File: src/rtl/iobuf_offset_cal.sv
// rtl/iobuf_offset_cal.sv - IOBUFE3 input-buffer offset calibration sequencer
//
// Sweeps the pad trim code from -7 to +7 and records the first code at which
// the (synchronized) buffer output reads 1 by majority. Optional feature
// macro: IOBUF_CAL_ABORT_EN adds an abort input that cancels a running sweep.
//
// Ports:
//   clk, rst    clock, asynchronous active-high reset
//   start       calibration request, sampled only in IDLE
//   abort       (IOBUF_CAL_ABORT_EN only) cancel a running sweep
//   buf_o       IOBUFE3 O output, asynchronous
//   osc, osc_en IOBUFE3 OSC trim code (bit 3 = sign, 1 = positive) and enable
//   busy        sweep in progress
//   done        one-cycle completion pulse
//   cal_err     no in-range transition found
//   code_out    calibrated code, osc encoding
//   code_valid  code_out holds a completed result
module iobuf_offset_cal #(
    parameter int SETTLE_CYCLES = 8,
    parameter int SAMPLES       = 16
) (
    input  logic       clk,
    input  logic       rst,
    input  logic       start,
`ifdef IOBUF_CAL_ABORT_EN
    input  logic       abort,
`endif
    input  logic       buf_o,
    output logic [3:0] osc,
    output logic       osc_en,
    output logic       busy,
    output logic       done,
    output logic       cal_err,
    output logic [3:0] code_out,
    output logic       code_valid
);

    localparam int SW = $clog2(SAMPLES);
    localparam int OW = SW + 1;

    localparam logic [7:0]    SETTLE_LAST = 8'(SETTLE_CYCLES - 1);
    localparam logic [SW-1:0] SAMPLE_LAST = SW'(SAMPLES - 1);
    localparam logic [OW:0]   SAMPLES_W   = (OW + 1)'(SAMPLES);

    typedef enum logic [2:0] {
        IDLE,
        SETTLE,
        SAMPLE,
        EVAL,
        DONE
    } state_t;

    state_t        state;
    logic [3:0]    step;
    logic [7:0]    settle_cnt;
    logic [SW-1:0] sample_cnt;
    logic [OW-1:0] ones;
    logic          sync1;
    logic          sync2;
    logic [3:0]    res_code;
    logic          res_err;
    logic          prev_valid;
    logic          abort_req;
    logic          hit;

`ifdef IOBUF_CAL_ABORT_EN
    assign abort_req = abort;
`else
    assign abort_req = 1'b0;
`endif

    // Majority with ties counted as a hit: 2*ones >= SAMPLES.
    assign hit = ({1'b0, ones, 1'b0} >= {1'b0, SAMPLES_W});

    // Step s maps to value s-7; zero is encoded as positive (4'b1000).
    function automatic logic [3:0] enc(input logic [3:0] s);
        logic [3:0] d;
        if (s < 4'd7) begin
            d = 4'd7 - s;
            return {1'b0, d[2:0]};
        end else begin
            d = s - 4'd7;
            return {1'b1, d[2:0]};
        end
    endfunction

    always_ff @(posedge clk or posedge rst) begin
        if (rst) begin
            state      <= IDLE;
            step       <= 4'd0;
            settle_cnt <= 8'd0;
            sample_cnt <= '0;
            ones       <= '0;
            sync1      <= 1'b0;
            sync2      <= 1'b0;
            res_code   <= 4'b1000;
            res_err    <= 1'b0;
            prev_valid <= 1'b0;
            osc        <= 4'b1000;
            osc_en     <= 1'b0;
            busy       <= 1'b0;
            done       <= 1'b0;
            cal_err    <= 1'b0;
            code_out   <= 4'b1000;
            code_valid <= 1'b0;
        end else begin
            sync1 <= buf_o;
            sync2 <= sync1;
            done  <= 1'b0;
            if (abort_req && (state == SETTLE || state == SAMPLE || state == EVAL)) begin
                // code_out is only written in DONE, so it still holds the
                // pre-start result; only code_valid needs restoring.
                state      <= IDLE;
                osc_en     <= 1'b0;
                busy       <= 1'b0;
                osc        <= code_out;
                code_valid <= prev_valid;
                cal_err    <= 1'b0;
            end else begin
                case (state)
                    IDLE: begin
                        osc    <= code_out;
                        osc_en <= 1'b0;
                        if (start) begin
                            step       <= 4'd0;
                            osc        <= enc(4'd0);
                            osc_en     <= 1'b1;
                            busy       <= 1'b1;
                            cal_err    <= 1'b0;
                            prev_valid <= code_valid;
                            code_valid <= 1'b0;
                            settle_cnt <= 8'd0;
                            ones       <= '0;
                            state      <= SETTLE;
                        end
                    end
                    SETTLE: begin
                        // Also covers the two-flop synchronizer latency.
                        if (settle_cnt == SETTLE_LAST) begin
                            settle_cnt <= 8'd0;
                            sample_cnt <= '0;
                            state      <= SAMPLE;
                        end else begin
                            settle_cnt <= settle_cnt + 8'd1;
                        end
                    end
                    SAMPLE: begin
                        ones <= ones + OW'(sync2);
                        if (sample_cnt == SAMPLE_LAST) begin
                            state <= EVAL;
                        end else begin
                            sample_cnt <= sample_cnt + 1'b1;
                        end
                    end
                    EVAL: begin
                        if (hit) begin
                            // A hit at the first code means the offset is
                            // beyond the negative trim range.
                            res_err  <= (step == 4'd0);
                            res_code <= (step == 4'd0) ? 4'b0111 : osc;
                            state    <= DONE;
                        end else if (step == 4'd14) begin
                            res_err  <= 1'b1;
                            res_code <= 4'b1111;
                            state    <= DONE;
                        end else begin
                            step       <= step + 4'd1;
                            osc        <= enc(step + 4'd1);
                            ones       <= '0;
                            settle_cnt <= 8'd0;
                            state      <= SETTLE;
                        end
                    end
                    DONE: begin
                        code_out   <= res_code;
                        code_valid <= 1'b1;
                        cal_err    <= res_err;
                        done       <= 1'b1;
                        busy       <= 1'b0;
                        osc_en     <= 1'b0;
                        osc        <= res_code;
                        state      <= IDLE;
                    end
                    default: state <= IDLE;
                endcase
            end
        end
    end

endmodule

File: config.mk
export PLATFORM = asap7
export DESIGN_NAME = iobuf_offset_cal
export DESIGN_NICKNAME = d
export VERILOG_FILES = /design/src/rtl/iobuf_offset_cal.sv
export SDC_FILE = /design/constraint.sdc
export NUM_CORES = 1
export LEC_CHECK = 0
export ABC_AREA = 1
export BUFFER_PORTS_ARGS = -buffer_cell BUFx2_ASAP7_75t_R
export CORE_MARGIN = 1.5
export CORE_UTILIZATION = 60
export CORNER = WC
export DETAILED_ROUTE_END_ITERATION = 7
export PLACE_DENSITY = 0.85
export SYNTH_ARGS = -nofsm -noshare
export SYNTH_HDL_FRONTEND = slang
export SYNTH_SLANG_ARGS = --single-unit
File: constraint.sdc
# times in ps, capacitances in fF
create_clock -name clk -period 1170 [get_ports clk]
set_clock_uncertainty 5 [all_clocks]
set_input_delay 175.5 -clock clk [delete_from_list [all_inputs] [get_ports clk]]
set_output_delay 175.5 -clock clk [all_outputs]
set_load 10 [all_outputs]
File: asap7_excerpts/config.mk
# From asap7/config.mk (excerpt)
# The design's config.mk overrides what is set with ?=.
export DONT_USE_CELLS          = *x1p*_ASAP7* *xp*_ASAP7*
export DONT_USE_CELLS          += SDF* ICG*
export PLACE_DENSITY ?= 0.60
export MIN_ROUTING_LAYER       ?= M2
export MIN_CLK_ROUTING_LAYER   ?= M4
export MAX_ROUTING_LAYER       ?= M7
File: asap7_excerpts/tech.lef
# From asap7/lef/asap7_tech_1x_201209.lef (excerpt)
LAYER M2
  TYPE ROUTING ;
  DIRECTION HORIZONTAL ;
  WIDTH 0.018 ;
  PITCH 0.045 0.036 ;
END M2
LAYER M3
  TYPE ROUTING ;
  DIRECTION VERTICAL ;
  PITCH 0.036 ;
  WIDTH 0.018 ;
END M3
LAYER M4
  TYPE ROUTING ;
  DIRECTION HORIZONTAL ;
  PITCH 0.048 ;
  WIDTH 0.024 ;
END M4
LAYER M5
  TYPE ROUTING ;
  DIRECTION VERTICAL ;
  PITCH 0.048 ;
  WIDTH 0.024 ;
END M5
LAYER M6
  TYPE ROUTING ;
  DIRECTION HORIZONTAL ;
  PITCH 0.064 ;
  WIDTH 0.032 ;
END M6
LAYER M7
  TYPE ROUTING ;
  DIRECTION VERTICAL ;
  PITCH 0.064 ;
  WIDTH 0.032 ;
  TYPE ROUTING ;
  DIRECTION VERTICAL ;
END M7
# From asap7/lef/asap7sc7p5t_28_R_1x_220121a.lef (excerpt)
SITE asap7sc7p5t
  CLASS CORE ;
  SIZE 0.054 BY 0.270 ;
END asap7sc7p5t
File: asap7_excerpts/setRC.tcl
# From asap7/setRC.tcl (excerpt)
# Resistance in kohm and capacitance in fF, per um of wire. Final timing uses extracted values instead.
set_layer_rc -layer M2 -resistance 4.62311E-02 -capacitance 1.84542E-01
set_layer_rc -layer M3 -resistance 3.63251E-02 -capacitance 1.53955E-01
set_layer_rc -layer M4 -resistance 2.03083E-02 -capacitance 1.89434E-01
set_layer_rc -layer M5 -resistance 1.93005E-02 -capacitance 1.71593E-01
set_layer_rc -layer M6 -resistance 1.18619E-02 -capacitance 1.76146E-01
set_layer_rc -layer M7 -resistance 1.25311E-02 -capacitance 1.47030E-01
set_wire_rc -signal -resistance 3.23151E-02 -capacitance 1.73323E-01
set_wire_rc -clock -resistance 5.13971E-02 -capacitance 1.44549E-01
File: asap7_excerpts/cells.lib
/* Parts of the Liberty data used for synthesis and timing (excerpt, values as in the source).
   Cells: for some kinds of gate, the type with the most total area after synthesis (run 1). It also
   covers part of the worst setup path after synthesis (run 1). Some of that path's arcs have their
   delay table, with only the index points near the path's slews and loads. The other tables are
   samples, cut to their first index points. Units and nominal conditions, the same in each file,
   are given once. Other cells, attributes and tables are omitted. */
/* asap7/lib/NLDM/asap7sc7p5t_INVBUF_RVT_SS_nldm_220122.lib.gz */
library (asap7sc7p5t_INVBUF_RVT_SS_nldm_211120) {
  delay_model : table_lookup;
  capacitive_load_unit (1,ff);
  leakage_power_unit : "1pW";
  time_unit : "1ps";
  voltage_unit : "1V";
  input_threshold_pct_fall : 50;
  input_threshold_pct_rise : 50;
  nom_temperature : 100;
  nom_voltage : 0.63;
  output_threshold_pct_fall : 50;
  output_threshold_pct_rise : 50;
  slew_lower_threshold_pct_fall : 10;
  slew_lower_threshold_pct_rise : 10;
  slew_upper_threshold_pct_fall : 90;
  slew_upper_threshold_pct_rise : 90;
  operating_conditions (PVT_0P63V_100C) {
    process : 1;
    temperature : 100;
    voltage : 0.63;
  }
  lu_table_template (delay_template_7x7_x1) {
    variable_1 : input_net_transition;
    variable_2 : total_output_net_capacitance;
  }
  cell (BUFx4f_ASAP7_75t_R) {
    area : 0.11664;
    pin (Y) {
      direction : output;
      function : "A";
      timing () {
        related_pin : "A";
        timing_sense : positive_unate;
        timing_type : combinational;
        cell_fall (delay_template_7x7_x1) {
          index_1 ("20, 40");
          index_2 ("2.88, 5.76, 11.52, 23.04");
          values ( \
            "31.4615, 36.0107, 43.8242, 58.2815", \
            "38.3985, 42.9951, 50.8029, 65.0973" \
          );
        }
      }
    }
    pin (A) {
      direction : input;
      capacitance : 0.948612;
      rise_capacitance : 0.948612;
      fall_capacitance : 0.947817;
    }
  }
  cell (INVx2_ASAP7_75t_R) {
    area : 0.05832;
    pin (Y) {
      direction : output;
      function : "!A";
      timing () {
        related_pin : "A";
        timing_sense : negative_unate;
        timing_type : combinational;
        cell_rise (delay_template_7x7_x1) {
          index_1 ("40, 80, 160");
          index_2 ("2.88, 5.76");
          values ( \
            "26.0429, 36.1645", \
            "34.8508, 49.1032", \
            "46.119, 65.9546" \
          );
        }
      }
    }
    pin (A) {
      direction : input;
      capacitance : 1.10936;
      rise_capacitance : 1.10936;
      fall_capacitance : 1.10765;
    }
  }
}
/* asap7/lib/NLDM/asap7sc7p5t_OA_RVT_SS_nldm_211120.lib.gz */
library (asap7sc7p5t_OA_RVT_SS_nldm_211120) {
  lu_table_template (delay_template_7x7_x1) {
    variable_1 : input_net_transition;
    variable_2 : total_output_net_capacitance;
  }
  cell (OAI21x1_ASAP7_75t_R) {
    area : 0.11664;
    leakage_power () {
      value : 1909.21;
    }
    pin (Y) {
      direction : output;
      function : "(!A1 * !A2) + (!B)";
      timing () {
        related_pin : "A1";
        timing_sense : negative_unate;
        timing_type : combinational;
        cell_rise (delay_template_7x7_x1) {
          index_1 ("20, 40, 80");
          index_2 ("5.76, 11.52");
          values ( \
            "51.8059, 88.3018", \
            "58.0573, 94.6198", \
            "71.398, 107.616" \
          );
        }
      }
    }
    pin (A1) {
      direction : input;
      capacitance : 1.02824;
      rise_capacitance : 1.02824;
      fall_capacitance : 1.01848;
    }
    pin (A2) {
      direction : input;
      capacitance : 0.874367;
      rise_capacitance : 0.874367;
      fall_capacitance : 0.872499;
    }
    pin (B) {
      direction : input;
      capacitance : 1.16756;
      rise_capacitance : 1.16664;
      fall_capacitance : 1.16756;
    }
  }
}
/* asap7/lib/NLDM/asap7sc7p5t_SEQ_RVT_SS_nldm_220123.lib */
library (asap7sc7p5t_SEQ_RVT_SS_nldm_220123) {
  power_lut_template (passive_power_template_7x1) {
    variable_1 : input_transition_time;
  }
  cell (DFFASRHQNx1_ASAP7_75t_R) {
    area : 0.37908;
    leakage_power () {
      value : 4004.39;
    }
    pin (QN) {
      direction : output;
      function : "IQN";
    }
    pin (CLK) {
      direction : input;
      capacitance : 0.433982;
      rise_capacitance : 0.433982;
      fall_capacitance : 0.433396;
      internal_power () {
        when : "(!D * !RESETN * !SETN * !QN)";
        rise_power (passive_power_template_7x1) {
          index_1 ("5, 10, 20");
          values ( \
            "0.212268, 0.210696, 0.208206" \
          );
        }
      }
    }
    pin (D) {
      direction : input;
      capacitance : 0.527811;
      rise_capacitance : 0.527811;
      fall_capacitance : 0.521693;
    }
    pin (RESETN) {
      direction : input;
      capacitance : 0.704025;
      rise_capacitance : 0.704025;
      fall_capacitance : 0.701066;
    }
    pin (SETN) {
      direction : input;
      capacitance : 1.02641;
      rise_capacitance : 1.02641;
      fall_capacitance : 1.0259;
    }
    ff (IQN,IQNN) {
      clear : "!SETN";
      clocked_on : "CLK";
      next_state : "!D";
      preset : "!RESETN";
    }
  }
}
/* asap7/lib/NLDM/asap7sc7p5t_SIMPLE_RVT_SS_nldm_211120.lib.gz */
library (asap7sc7p5t_SIMPLE_RVT_SS_nldm_211120) {
  lu_table_template (delay_template_7x7_x1) {
    variable_1 : input_net_transition;
    variable_2 : total_output_net_capacitance;
  }
  cell (NAND2x1_ASAP7_75t_R) {
    area : 0.08748;
    leakage_power () {
      value : 1019.9;
    }
    pin (Y) {
      direction : output;
      function : "(!A) + (!B)";
    }
    pin (A) {
      direction : input;
      capacitance : 0.924899;
      rise_capacitance : 0.924899;
      fall_capacitance : 0.89242;
    }
    pin (B) {
      direction : input;
      capacitance : 0.924444;
      rise_capacitance : 0.924352;
      fall_capacitance : 0.924444;
    }
  }
  cell (NAND3x1_ASAP7_75t_R) {
    area : 0.16038;
    pin (Y) {
      direction : output;
      function : "(!A) + (!B) + (!C)";
      timing () {
        related_pin : "B";
        timing_sense : negative_unate;
        timing_type : combinational;
        cell_fall (delay_template_7x7_x1) {
          index_1 ("40, 80");
          index_2 ("1.44, 2.88, 5.76");
          values ( \
            "23.5777, 30.6529, 43.2909", \
            "29.51, 38.3222, 53.0483" \
          );
        }
      }
    }
    pin (A) {
      direction : input;
      capacitance : 1.2053;
      rise_capacitance : 1.2042;
      fall_capacitance : 1.2053;
    }
    pin (B) {
      direction : input;
      capacitance : 1.17111;
      rise_capacitance : 1.17111;
      fall_capacitance : 1.12726;
    }
    pin (C) {
      direction : input;
      capacitance : 1.11928;
      rise_capacitance : 1.11928;
      fall_capacitance : 1.06684;
    }
  }
  cell (NOR2x2_ASAP7_75t_R) {
    area : 0.1458;
    pin (Y) {
      direction : output;
      function : "(!A * !B)";
      timing () {
        related_pin : "B";
        timing_sense : negative_unate;
        timing_type : combinational;
        cell_fall (delay_template_7x7_x1) {
          index_1 ("80, 160, 320");
          index_2 ("1.44, 2.88, 5.76, 11.52");
          values ( \
            "28.0662, 35.3628, 46.5631, 63.4651", \
            "38.5984, 48.7032, 64.3616, 87.7314", \
            "54.1154, 67.5355, 89.3344, 121.215" \
          );
        }
      }
    }
    pin (A) {
      direction : input;
      capacitance : 1.81013;
      rise_capacitance : 1.75854;
      fall_capacitance : 1.81013;
    }
    pin (B) {
      direction : input;
      capacitance : 1.92722;
      rise_capacitance : 1.92722;
      fall_capacitance : 1.9247;
    }
  }
}
Cells and area after synthesis (run 1), for the excerpt's cell types
{"cell_type": "DFFASRHQNx1", "n": 44, "area_um2": 16.680}
{"cell_type": "OAI21x1", "n": 36, "area_um2": 4.199}
{"cell_type": "NAND2x1", "n": 36, "area_um2": 3.149}
{"cell_type": "NAND3x1", "n": 7, "area_um2": 1.123}
{"cell_type": "NOR2x2", "n": 4, "area_um2": 0.583}
{"cell_type": "BUFx4f", "n": 2, "area_um2": 0.233}
{"cell_type": "INVx2", "n": 4, "area_um2": 0.233}
{"cell_type": "other types (23)", "n": 149, "area_um2": 13.399}
{"cell_type": "all cells", "n": 282, "area_um2": 39.599}

Worst setup path after synthesis (run 1), arc by arc
No wires, ideal clock.
{"block": "synth_launch", "path_type": "register to register", "launch_clk_at_ps": 0.0}
{"cell_type": "DFFASRHQNx1", "arc": "CLK to QN", "edges": "rise to fall", "in_slew_ps": 0.0, "output_load_fF": 5.55, "arc_delay_ps": 121.1}
{"cell_type": "INVx2", "arc": "A to Y", "edges": "fall to rise", "in_slew_ps": 85.1, "output_load_fF": 3.48, "arc_delay_ps": 38.6}
{"cell_type": "NAND3x1", "arc": "B to Y", "edges": "rise to fall", "in_slew_ps": 46.9, "output_load_fF": 1.84, "arc_delay_ps": 26.7}
{"cell_type": "BUFx4f", "arc": "A to Y", "edges": "fall to fall", "in_slew_ps": 31.6, "output_load_fF": 9.26, "arc_delay_ps": 44.8}
{"cell_type": "OAI21x1", "arc": "A1 to Y", "edges": "fall to rise", "in_slew_ps": 30.2, "output_load_fF": 6.30, "arc_delay_ps": 58.4}
{"cell_type": "NOR2x2", "arc": "B to Y", "edges": "rise to fall", "in_slew_ps": 102.6, "output_load_fF": 3.49, "arc_delay_ps": 41.8}
{"cell_type": "OAI21x1", "arc": "A2 to Y", "edges": "fall to rise", "in_slew_ps": 42.4, "output_load_fF": 0.53, "arc_delay_ps": 21.9}
{"block": "synth_capture", "t_arrival_ps": 353.3, "required_time_ps": 1125.6, "slack_ps": 772.3}

==> flow_summary.json, run 1 <==
{
  "num_rows": 29,
  "gp_congestion": 0.540,
  "hold_depth": 1,
  "rsz0062_at_grt": "no",
  "routed_via_density": 6.14,
  "h-tree-depth": 2,
  "ios": 17,
  "post-route-util_pct": 70.0,
  "dr.pass1.iters": 2,
  "place_ws_ps": 694,
  "cts_resized": 0,
  "io_buffers": 16,
  "min_period_over_period_pct": 41.9,
  "cts_hold_buf": 0,
  "finalSetupTns_ps": 0,
  "ctsLongestPathBuffers": 2,
  "reg2regPathDepth": 5,
  "postRouteAntennaNets": 0,
  "end_kind": "flop",
  "tightest_slew_ps": 216,
  "clk_pin_slew_ps": 62,
  "drt_iter0_markers": 59,
  "post_drt_wl_per_cell_um": 1.54,
  "cts_tree": "built",
  "powerDensity_nw_per_um2": 3570,
  "status": "finished clean",
  "grt.overflow.total": 0,
  "die_height_um": 11.1,
  "finalSetupViolCount": 0,
  "final_nets": 347,
  "yosysTopAreaCellShare_pct": 42.1,
  "hp-class": "flop to flop",
  "startpoint_type": "flop",
  "grt_pass1_wl_mm": 1.08,
  "synth_area_um2": 39.6,
  "cts.sinks": 44,
  "synthToLayoutAreaGrowth_pct": 12.2,
  "cp_max_fo": 11,
  "core_um2": 63.4,
  "clk_latency_ps": 84,
  "hpwlAfterDp_um": 493,
  "numCtsBuffers": 5,
  "wirelength_um": 619,
  "finalWorstPathRequiredPeriod_ps": 491,
  "vias": 2468,
  "drv_slew": 0,
  "synth_seq_area_share_pct": 42.1,
  "internal_power_uw": 75.5,
  "ys.warnings.count": 1,
  "p_clk_share_pct": 10.4,
  "power_leakage_nw": 400,
  "wl_m4_um": 49,
  "netlist-cell-type-count": 30,
  "critPathKind": "flop to flop",
  "die_w_um": 11.1,
  "start_util_pct": 62.4,
  "worst_slack_ps": 679,
  "power_frac_seq_pct": 33.5,
  "num_antenna_cells": 0,
  "m3WireLength_um": 329,
  "cts_root_buffer": "BUFx2",
  "max_cap_viol_count": 0,
  "ys_ff_latch": 44,
  "grt_pass1_vias": 2374,
  "cp_data_required_time_ps": 1219,
  "dieArea_um2": 124,
  "yosys-top-cells-area": "DFFASRHQNx1 (42%), OAI21x1 (11%), NAND2x1 (8.0%), NOR2x1 (5.5%), AOI21x1 (5.0%)",
  "postCtsSetupRepairBufs": 0,
  "peakVddDrop_uv": 936,
  "worstPathArrival_ps": 540,
  "postSynthCellCount": 282,
  "p_sw_uw": 82.5,
  "fmax_mhz": 2040,
  "drc": 0,
  "p_sw_share_pct": 52.1,
  "maxSlewHeadroom_pct": 32.6,
  "finalHoldViolations": 0,
  "grt_max_degree": 31,
  "topRoutingLayerUsed": "M5",
  "yosysTopAreaCell": "DFFASRHQNx1",
  "final_layout_size_suffix_gt1_share_pct": 17.2,
  "drt-m2-wl_um": 225,
  "synth.avg_cell_area_um2": 0.140,
  "grt_usage_pct": 6.50,
  "pwr-share-comb_pct": 56.1
}
-- metal layers --
metal	GRT usage [%]	up-vias
M7	0	-
M6	0	0
M5	1.44	0
M4	1.69	17
M3	14.0	122
M2	14.2	1355
M1	-	974
-- flip-flops by register name (all words and copies together), names as in the netlist, 3 cells and up --
| register | cells |
|---|---|
| sample_cnt | 4 |
| osc | 4 |
| step | 4 |
| state | 3 |
| res_code | 4 |
| settle_cnt | 8 |
| ones | 5 |
| code_out | 4 |
-- Yosys cell counts --
cell type,count
AND2x2,5
NOR2x2,4
BUFx6f,1
NOR2x1,25
AOI21x1,17
INVx1,43
OA22x2,1
OR3x1,2
NAND2x2,3
OA21x2,3
NOR3x1,6
XNOR2x2,2
AND3x1,5
INVx4,2
AO21x1,12
BUFx4f,2
INVx2,4
INVx3,2
OAI21x1,36
BUFx2,1
AND4x1,2
TIEHIx1,1
AOI22x1,3
DFFASRHQNx1,44
XOR2x2,7
NAND3x1,7
NAND2x1,36
OAI22x1,3
AO32x1,1
BUFx3,2
-- worst paths after layout --
path | endpoint | from | slack (ps)
hold / removal | sync2 | sync1 | 63
max in group asynchronous | res_code[3] | rst | 842
hold reg to reg | sync2 | sync1 | 63
setup reg to reg | step[2] | state[2] | 679
setup / recovery | step[2] | state[2] | 679
min in group asynchronous | done | rst | 96
-- power groups by stage --
stage	registers [mW]	logic (mW)	clock network (mW)
5_1_grt	0.0539	0.0935	0.0177
3_3_place_gp	0.0537	0.0883	0
6_report	0.0531	0.0888	0.0164
4_1_cts	0.0531	0.0895	0.0166
3_5_place_dp	0.0540	0.0893	0
2_1_floorplan	0.0514	0.0811	0
-- cell type report --
cell class                 instances  area, µm²
clock buffer                       7      0.510
clock inverter                     1      0.102
fill                             331       19.0
inverter                          51       2.45
multi-input combinational        180       19.8
sequential                        44       16.7
tap                               58       1.69
tie                               44       1.92
timing repair buffer              17       1.24
-- layout by cell type, fill, tap and decap left out --
| cell | n |
|---|---|
| DFFASRHQNx1 | 44 |
| OA22x2 | 1 |
| NAND2x1 | 36 |
| INVx1 | 42 |
| NOR2x2 | 4 |
| AND4x1 | 2 |
| INVx2 | 5 |
| INVx5 | 1 |
| INVx3 | 2 |
| NAND3x1 | 7 |
| XNOR2x2 | 2 |
| OA21x2 | 3 |
| AO21x1 | 12 |
| OR3x1 | 2 |
| AND3x1 | 5 |
| INVx4 | 2 |
| AND2x2 | 5 |
| NOR3x1 | 6 |
| NOR2x1 | 25 |
| AO32x1 | 1 |
| OAI21x1 | 36 |
| AOI22x1 | 3 |
| AOI21x1 | 17 |
| TIEHIx1 | 44 |
| XOR2x2 | 7 |
| OAI22x1 | 3 |
| BUFx2 | 24 |
| NAND2x2 | 3 |
-- cells by family (layout without fill, tap and decap cells) --
logic type / Yosys count / count (layout) / synth area share (%)
and+or+nand+nor: 95 / 95 / 24.5
AOI/OAI and AO/OA: 76 / 76 / 21.9
buffers and inverters: 57 / 76 / 7.73
DFF: 44 / 44 / 42.1
xor gates and xnor gates: 9 / 9 / 3.65
other: 1 / 44 / 0.110
-- per-stage QoR --
step	area [µm²]	std cells	total power, mW	hold slack (ps)
after floorplan	41.5	325	0.133	62.2
after global placement	43.8	394	0.142	64.4
after detailed placement	43.8	394	0.143	66.2
after CTS	44.4	402	0.159	64.4
after global routing	44.4	402	0.165	66.7
final	44.4	402	0.158	62.9
-- critical path, cell delays in order (launching register included) --
cell	delay, ps
DFFASRHQNx1	160
NAND3x1	135
NAND2x1	54
INVx1	55
OAI21x1	25
NAND2x1	25
Note: power is estimated with default switching activity, not from simulation.
==> run 2: changes to the inputs <==
Settings changed: CORE_UTILIZATION 60 to 55, PLACE_DENSITY 0.85 to 0.82.
Clock period 1170 ps to 442 ps, I/O delays scaled along.
==> flow_summary.json, run 2 (synthesis gave the netlist of run 1 again) <==
{
  "die_height_um": 11.5,
  "clk_pin_slew_ps": 67,
  "ctsLongestPathBuffers": 2,
  "m3WireLength_um": 356,
  "grt_usage_pct": 6.21,
  "hpwlAfterDp_um": 534,
  "cts_root_buffer": "BUFx2",
  "end_kind": "flop",
  "mostFrequentLayoutCells": "DFFASRHQNx1 (44), TIEHIx1 (44), INVx1 (42)",
  "drt_iter0_markers": 49,
  "cts_resized": 0,
  "final_layout_size_suffix_gt1_share_pct": 19.7,
  "startpoint_type": "flop",
  "critPathKind": "flop to flop",
  "peakVddDrop_uv": 2580,
  "cts.sinks": 44,
  "ios": 17,
  "finalHoldViolations": 0,
  "grt_max_degree": 24,
  "largest_reg_flops": 8,
  "min_period_over_period_pct": 95.3,
  "vias": 2550,
  "cp_data_required_time_ps": 489,
  "instances_no_fill": 415,
  "reg.largest.list": "settle_cnt: 8 flops, ones: 5 flops",
  "finalWorstPathRequiredPeriod_ps": 421,
  "dpl.cell_count": 404,
  "h-tree-depth": 2,
  "synthToLayoutAreaGrowth_pct": 14.5,
  "postCtsSetupRepairBufs": 0,
  "dr.pass1.iters": 3,
  "max_cap_viol_count": 0,
  "dieArea_um2": 132,
  "drt-m2-wl_um": 245,
  "rsz0062_at_grt": "no",
  "fmax_mhz": 2370,
  "status": "finished clean",
  "io_buffers": 16,
  "core_um2": 68.2,
  "routed_via_density": 6.14,
  "cts_hold_buf": 2,
  "power_leakage_nw": 416,
  "cts_tree": "built",
  "hp-class": "input pin to flop",
  "multi_input_comb_area_um2": 19.8,
  "r2r_slack_ps": 21,
  "seq_area_um2": 16.7,
  "finalSetupViolCount": 0,
  "finalInstanceArea_um2": 45.3,
  "worstPathArrival_ps": 469,
  "largest-register": "settle_cnt",
  "cp_max_fo": 6,
  "maxSlewHeadroom_pct": 49.8,
  "fillers": 355,
  "start_util_pct": 58.0,
  "dpl_cell_area_um2": 44.5,
  "num_rows": 30,
  "wl_m4_um": 43,
  "finalSetupTns_ps": 0,
  "reg2regPathDepth": 6,
  "post_drt_wl_per_cell_um": 1.58,
  "grt_pass1_vias": 2404,
  "die_w_um": 11.5,
  "postRouteAntennaNets": 0,
  "wirelength_um": 655,
  "place_ws_ps": 30.6,
  "grt_pass1_wl_mm": 1.10,
  "gp_congestion": 0.538,
  "numCtsBuffers": 5,
  "hold_depth": 3,
  "final_nets": 358,
  "num_antenna_cells": 0,
  "powerDensity_nw_per_um2": 9410,
  "drv_slew": 0,
  "tightest_slew_ps": 161,
  "grt.overflow.total": 0,
  "clk_latency_ps": 85,
  "worst_slack_ps": 20.6,
  "drc": 0
}
run 2: final cells by class:
cell class	count	share of cell area (%)
clock inverters	3	0.611
inverters	51	5.40
multi-input cells	180	43.7
well taps	60	3.86
repair buffers	28	4.57
clock buffers	5	0.804
tie cells	44	4.25
flip-flops and latches	44	36.8
run 2: critical path, cell delays in order, from the launching register on:
cell,delay [ps]
DFFASRHQNx1,146
INVx3,38
NOR3x1,25
AOI21x1,35
OAI21x1,68
NOR2x2,45
OAI21x1,25
run 2: report_power, final:
group	leakage (nW)	switching [mW]	internal (mW)	total (mW)
logic	312	0.166	0.0773	0.244
registers	94.8	0.0252	0.113	0.138
clock network	9.31	0.0323	0.0124	0.0448
total	416	0.224	0.202	0.426
run 2: worst paths after layout:
kind                         start     endpoint
min in group asynchronous      rst  code_out[2]
max in group asynchronous      rst      ones[0]
min                          buf_o        sync1
max                        step[0]      ones[0]
max reg2reg                step[0]      ones[0]
min reg2reg                  sync1        sync2
run 2: stage by stage:
step,util (%),power (mW),hold slack [ps]
6_report,66.4,0.426,17.1
5_1_grt,66.4,0.444,11.0
4_1_cts,66.3,0.428,0.234
3_5_place_dp,65.2,0.384,67.2
3_3_place_gp,65.2,0.381,65.0
2_1_floorplan,-,0.350,42.4
run 2: per-layer routing:
layer | track usage (%) | vias to the layer above | part of all wire, %
M1 | - | 996 | -
M7 | 0 | - | 0
M6 | 0 | 0 | 0
M4 | 1.43 | 12 | 6.6
M3 | 13.6 | 123 | 54
M5 | 1.23 | 0 | 1.4
M2 | 13.6 | 1419 | 37
==> run 3: changes to the inputs <==
Settings changed: CTS_BUF_LIST set to BUFx4_ASAP7_75t_R BUFx8_ASAP7_75t_R.
==> flow_summary.json, run 3 (synthesis gave the netlist of run 1 again) <==
{
  "mostFrequentLayoutCells": "DFFASRHQNx1 (44), TIEHIx1 (44), INVx1 (42)",
  "startpoint_type": "flop",
  "cp_max_fo": 7,
  "final_layout_size_suffix_gt1_share_pct": 19.5,
  "ctsLongestPathBuffers": 2,
  "post_drt_wl_per_cell_um": 1.57,
  "max_cap_viol_count": 0,
  "hpwlAfterDp_um": 534,
  "reg2reg_to": "osc[3]",
  "h-tree-depth": 2,
  "power_leakage_nw": 419,
  "power_frac_seq_pct": 31.8,
  "final_nets": 357,
  "start_util_pct": 58.0,
  "r2r_slack_ps": 25,
  "io_buffers": 16,
  "cp_num_buf_inv": 1,
  "r2r-start": "step[1]",
  "grt_max_degree": 24,
  "maxSlewHeadroom_pct": 50.0,
  "ios": 17,
  "hp-class": "input pin to asynchronous set/reset pin",
  "vias": 2548,
  "dpl.cell_count": 404,
  "cp_slowest_stage_delay_ps": 141,
  "end_kind": "flop",
  "cts_tree": "built",
  "postRouteAntennaNets": 0,
  "die_height_um": 11.5,
  "drt_iter0_markers": 76,
  "crit_family": "flip-flops",
  "routed_via_density": 6.15,
  "cts_root_buffer": "BUFx4",
  "num_rows": 30,
  "clk_pin_slew_ps": 41,
  "finalWorstPathRequiredPeriod_ps": 417,
  "crit_top_cell": "OAI21x1",
  "drv_slew": 0,
  "rsz0062_at_grt": "no",
  "tightest_slew_ps": 160,
  "dieArea_um2": 132,
  "num_antenna_cells": 0,
  "instances_no_fill": 414,
  "fmax_mhz": 2400,
  "gp_congestion": 0.538,
  "cp_data_required_time_ps": 495,
  "p_clk_share_pct": 11.9,
  "wirelength_um": 650,
  "powerDensity_nw_per_um2": 9550,
  "p_sw_uw": 224,
  "finalSetupViolCount": 0,
  "min_period_over_period_pct": 94.3,
  "finalHoldViolations": 0,
  "crit_chain": "INVx2 > NAND3x1 > OAI21x1 > OAI21x1 > NOR2x1 > AOI21x1",
  "postCtsSetupRepairBufs": 0,
  "cts.sinks": 44,
  "grt_usage_pct": 6.25,
  "worstPathArrival_ps": 470,
  "pwr-share-comb_pct": 56.2,
  "cp_slowest_cell": "DFFASRHQNx1",
  "status": "finished clean",
  "largest-register": "settle_cnt",
  "numCtsBuffers": 5,
  "fin_total_pwr_uw": 434,
  "largest_reg_flops": 8,
  "grt_pass1_wl_mm": 1.10,
  "core_um2": 68.2,
  "grt_pass1_vias": 2416,
  "clk_latency_ps": 83,
  "die_w_um": 11.5,
  "drc": 0,
  "grt.overflow.total": 0,
  "holdWs_ps": 6.31,
  "reg.largest.list": "settle_cnt: 8 flops, ones: 5 flops",
  "synthToLayoutAreaGrowth_pct": 14.7,
  "peakVddDrop_uv": 2570,
  "dr.pass1.iters": 3,
  "internal_power_uw": 209,
  "critPathKind": "flop to flop",
  "p_sw_share_pct": 51.7,
  "reg2regPathDepth": 6,
  "finalSetupTns_ps": 0
}
-- run 3: cell count changes in the layout (fill, tap and decap cells not counted) --
cell   previous run  this run
BUFx2            31        25
BUFx4             0         5
-- run 3: worst max path at each step --
stage          startpoint       to  depth (start not counted)
2_1_floorplan    state[1]  ones[1]                          6
3_3_place_gp      step[1]   osc[3]                          6
3_5_place_dp      step[1]   osc[3]                          6
4_1_cts          state[1]  step[3]                          8
5_1_grt          state[0]  ones[0]                          6
6_report          step[1]   osc[3]                          6
-- run 3: routing by layer --
metal	global-route usage [%]	part of all wire (%)	up-vias	wire, µm
M1	-	-	994	-
M2	13.5	37	1441	242
M3	13.7	54	101	354
M4	1.52	6.6	12	43
M5	1.42	1.4	0	9
M6	0	0	0	0
M7	0	0	-	0
-- run 3: cell type report --
type / instances / area, µm²
fill: 357 / 22.8
multi-input combinational: 180 / 19.8
sequential: 44 / 16.7
inverter: 51 / 2.45
timing repair buffer: 27 / 2.00
tie: 44 / 1.92
tap: 60 / 1.75
clock buffer: 5 / 0.510
clock inverter: 3 / 0.277
-- run 3: power groups by stage --
stage,Sequential (mW),Combinational (mW),Clock [mW]
after floorplan,0.136,0.214,0
after global placement,0.140,0.241,0
after detailed placement,0.140,0.244,0
after CTS,0.138,0.245,0.0523
after global routing,0.140,0.255,0.0553
final,0.138,0.244,0.0517
-- run 3: worst register-to-register path, stage delays in order, from the launching register on --
cell and delay (ps):
DFFASRHQNx1 141, INVx2 44, NAND3x1 40, OAI21x1 45, OAI21x1 58, NOR2x1 35, AOI21x1 23
-- run 3: repair_timing --
action	CTS	global route
hold endpoints to repair	1	0
hold buffers	2	0
resized for setup	0	0
-- run 3: stage by stage --
stage               worst slack [ps]  util, %  area, µm²
detailed placement              30.6     65.2       44.5
floorplan                       44.3        -       41.5
global route                    9.97     66.5       45.4
finish                          25.2     66.5       45.4
global placement                32.6     65.2       44.5
CTS                             25.9     66.5       45.4
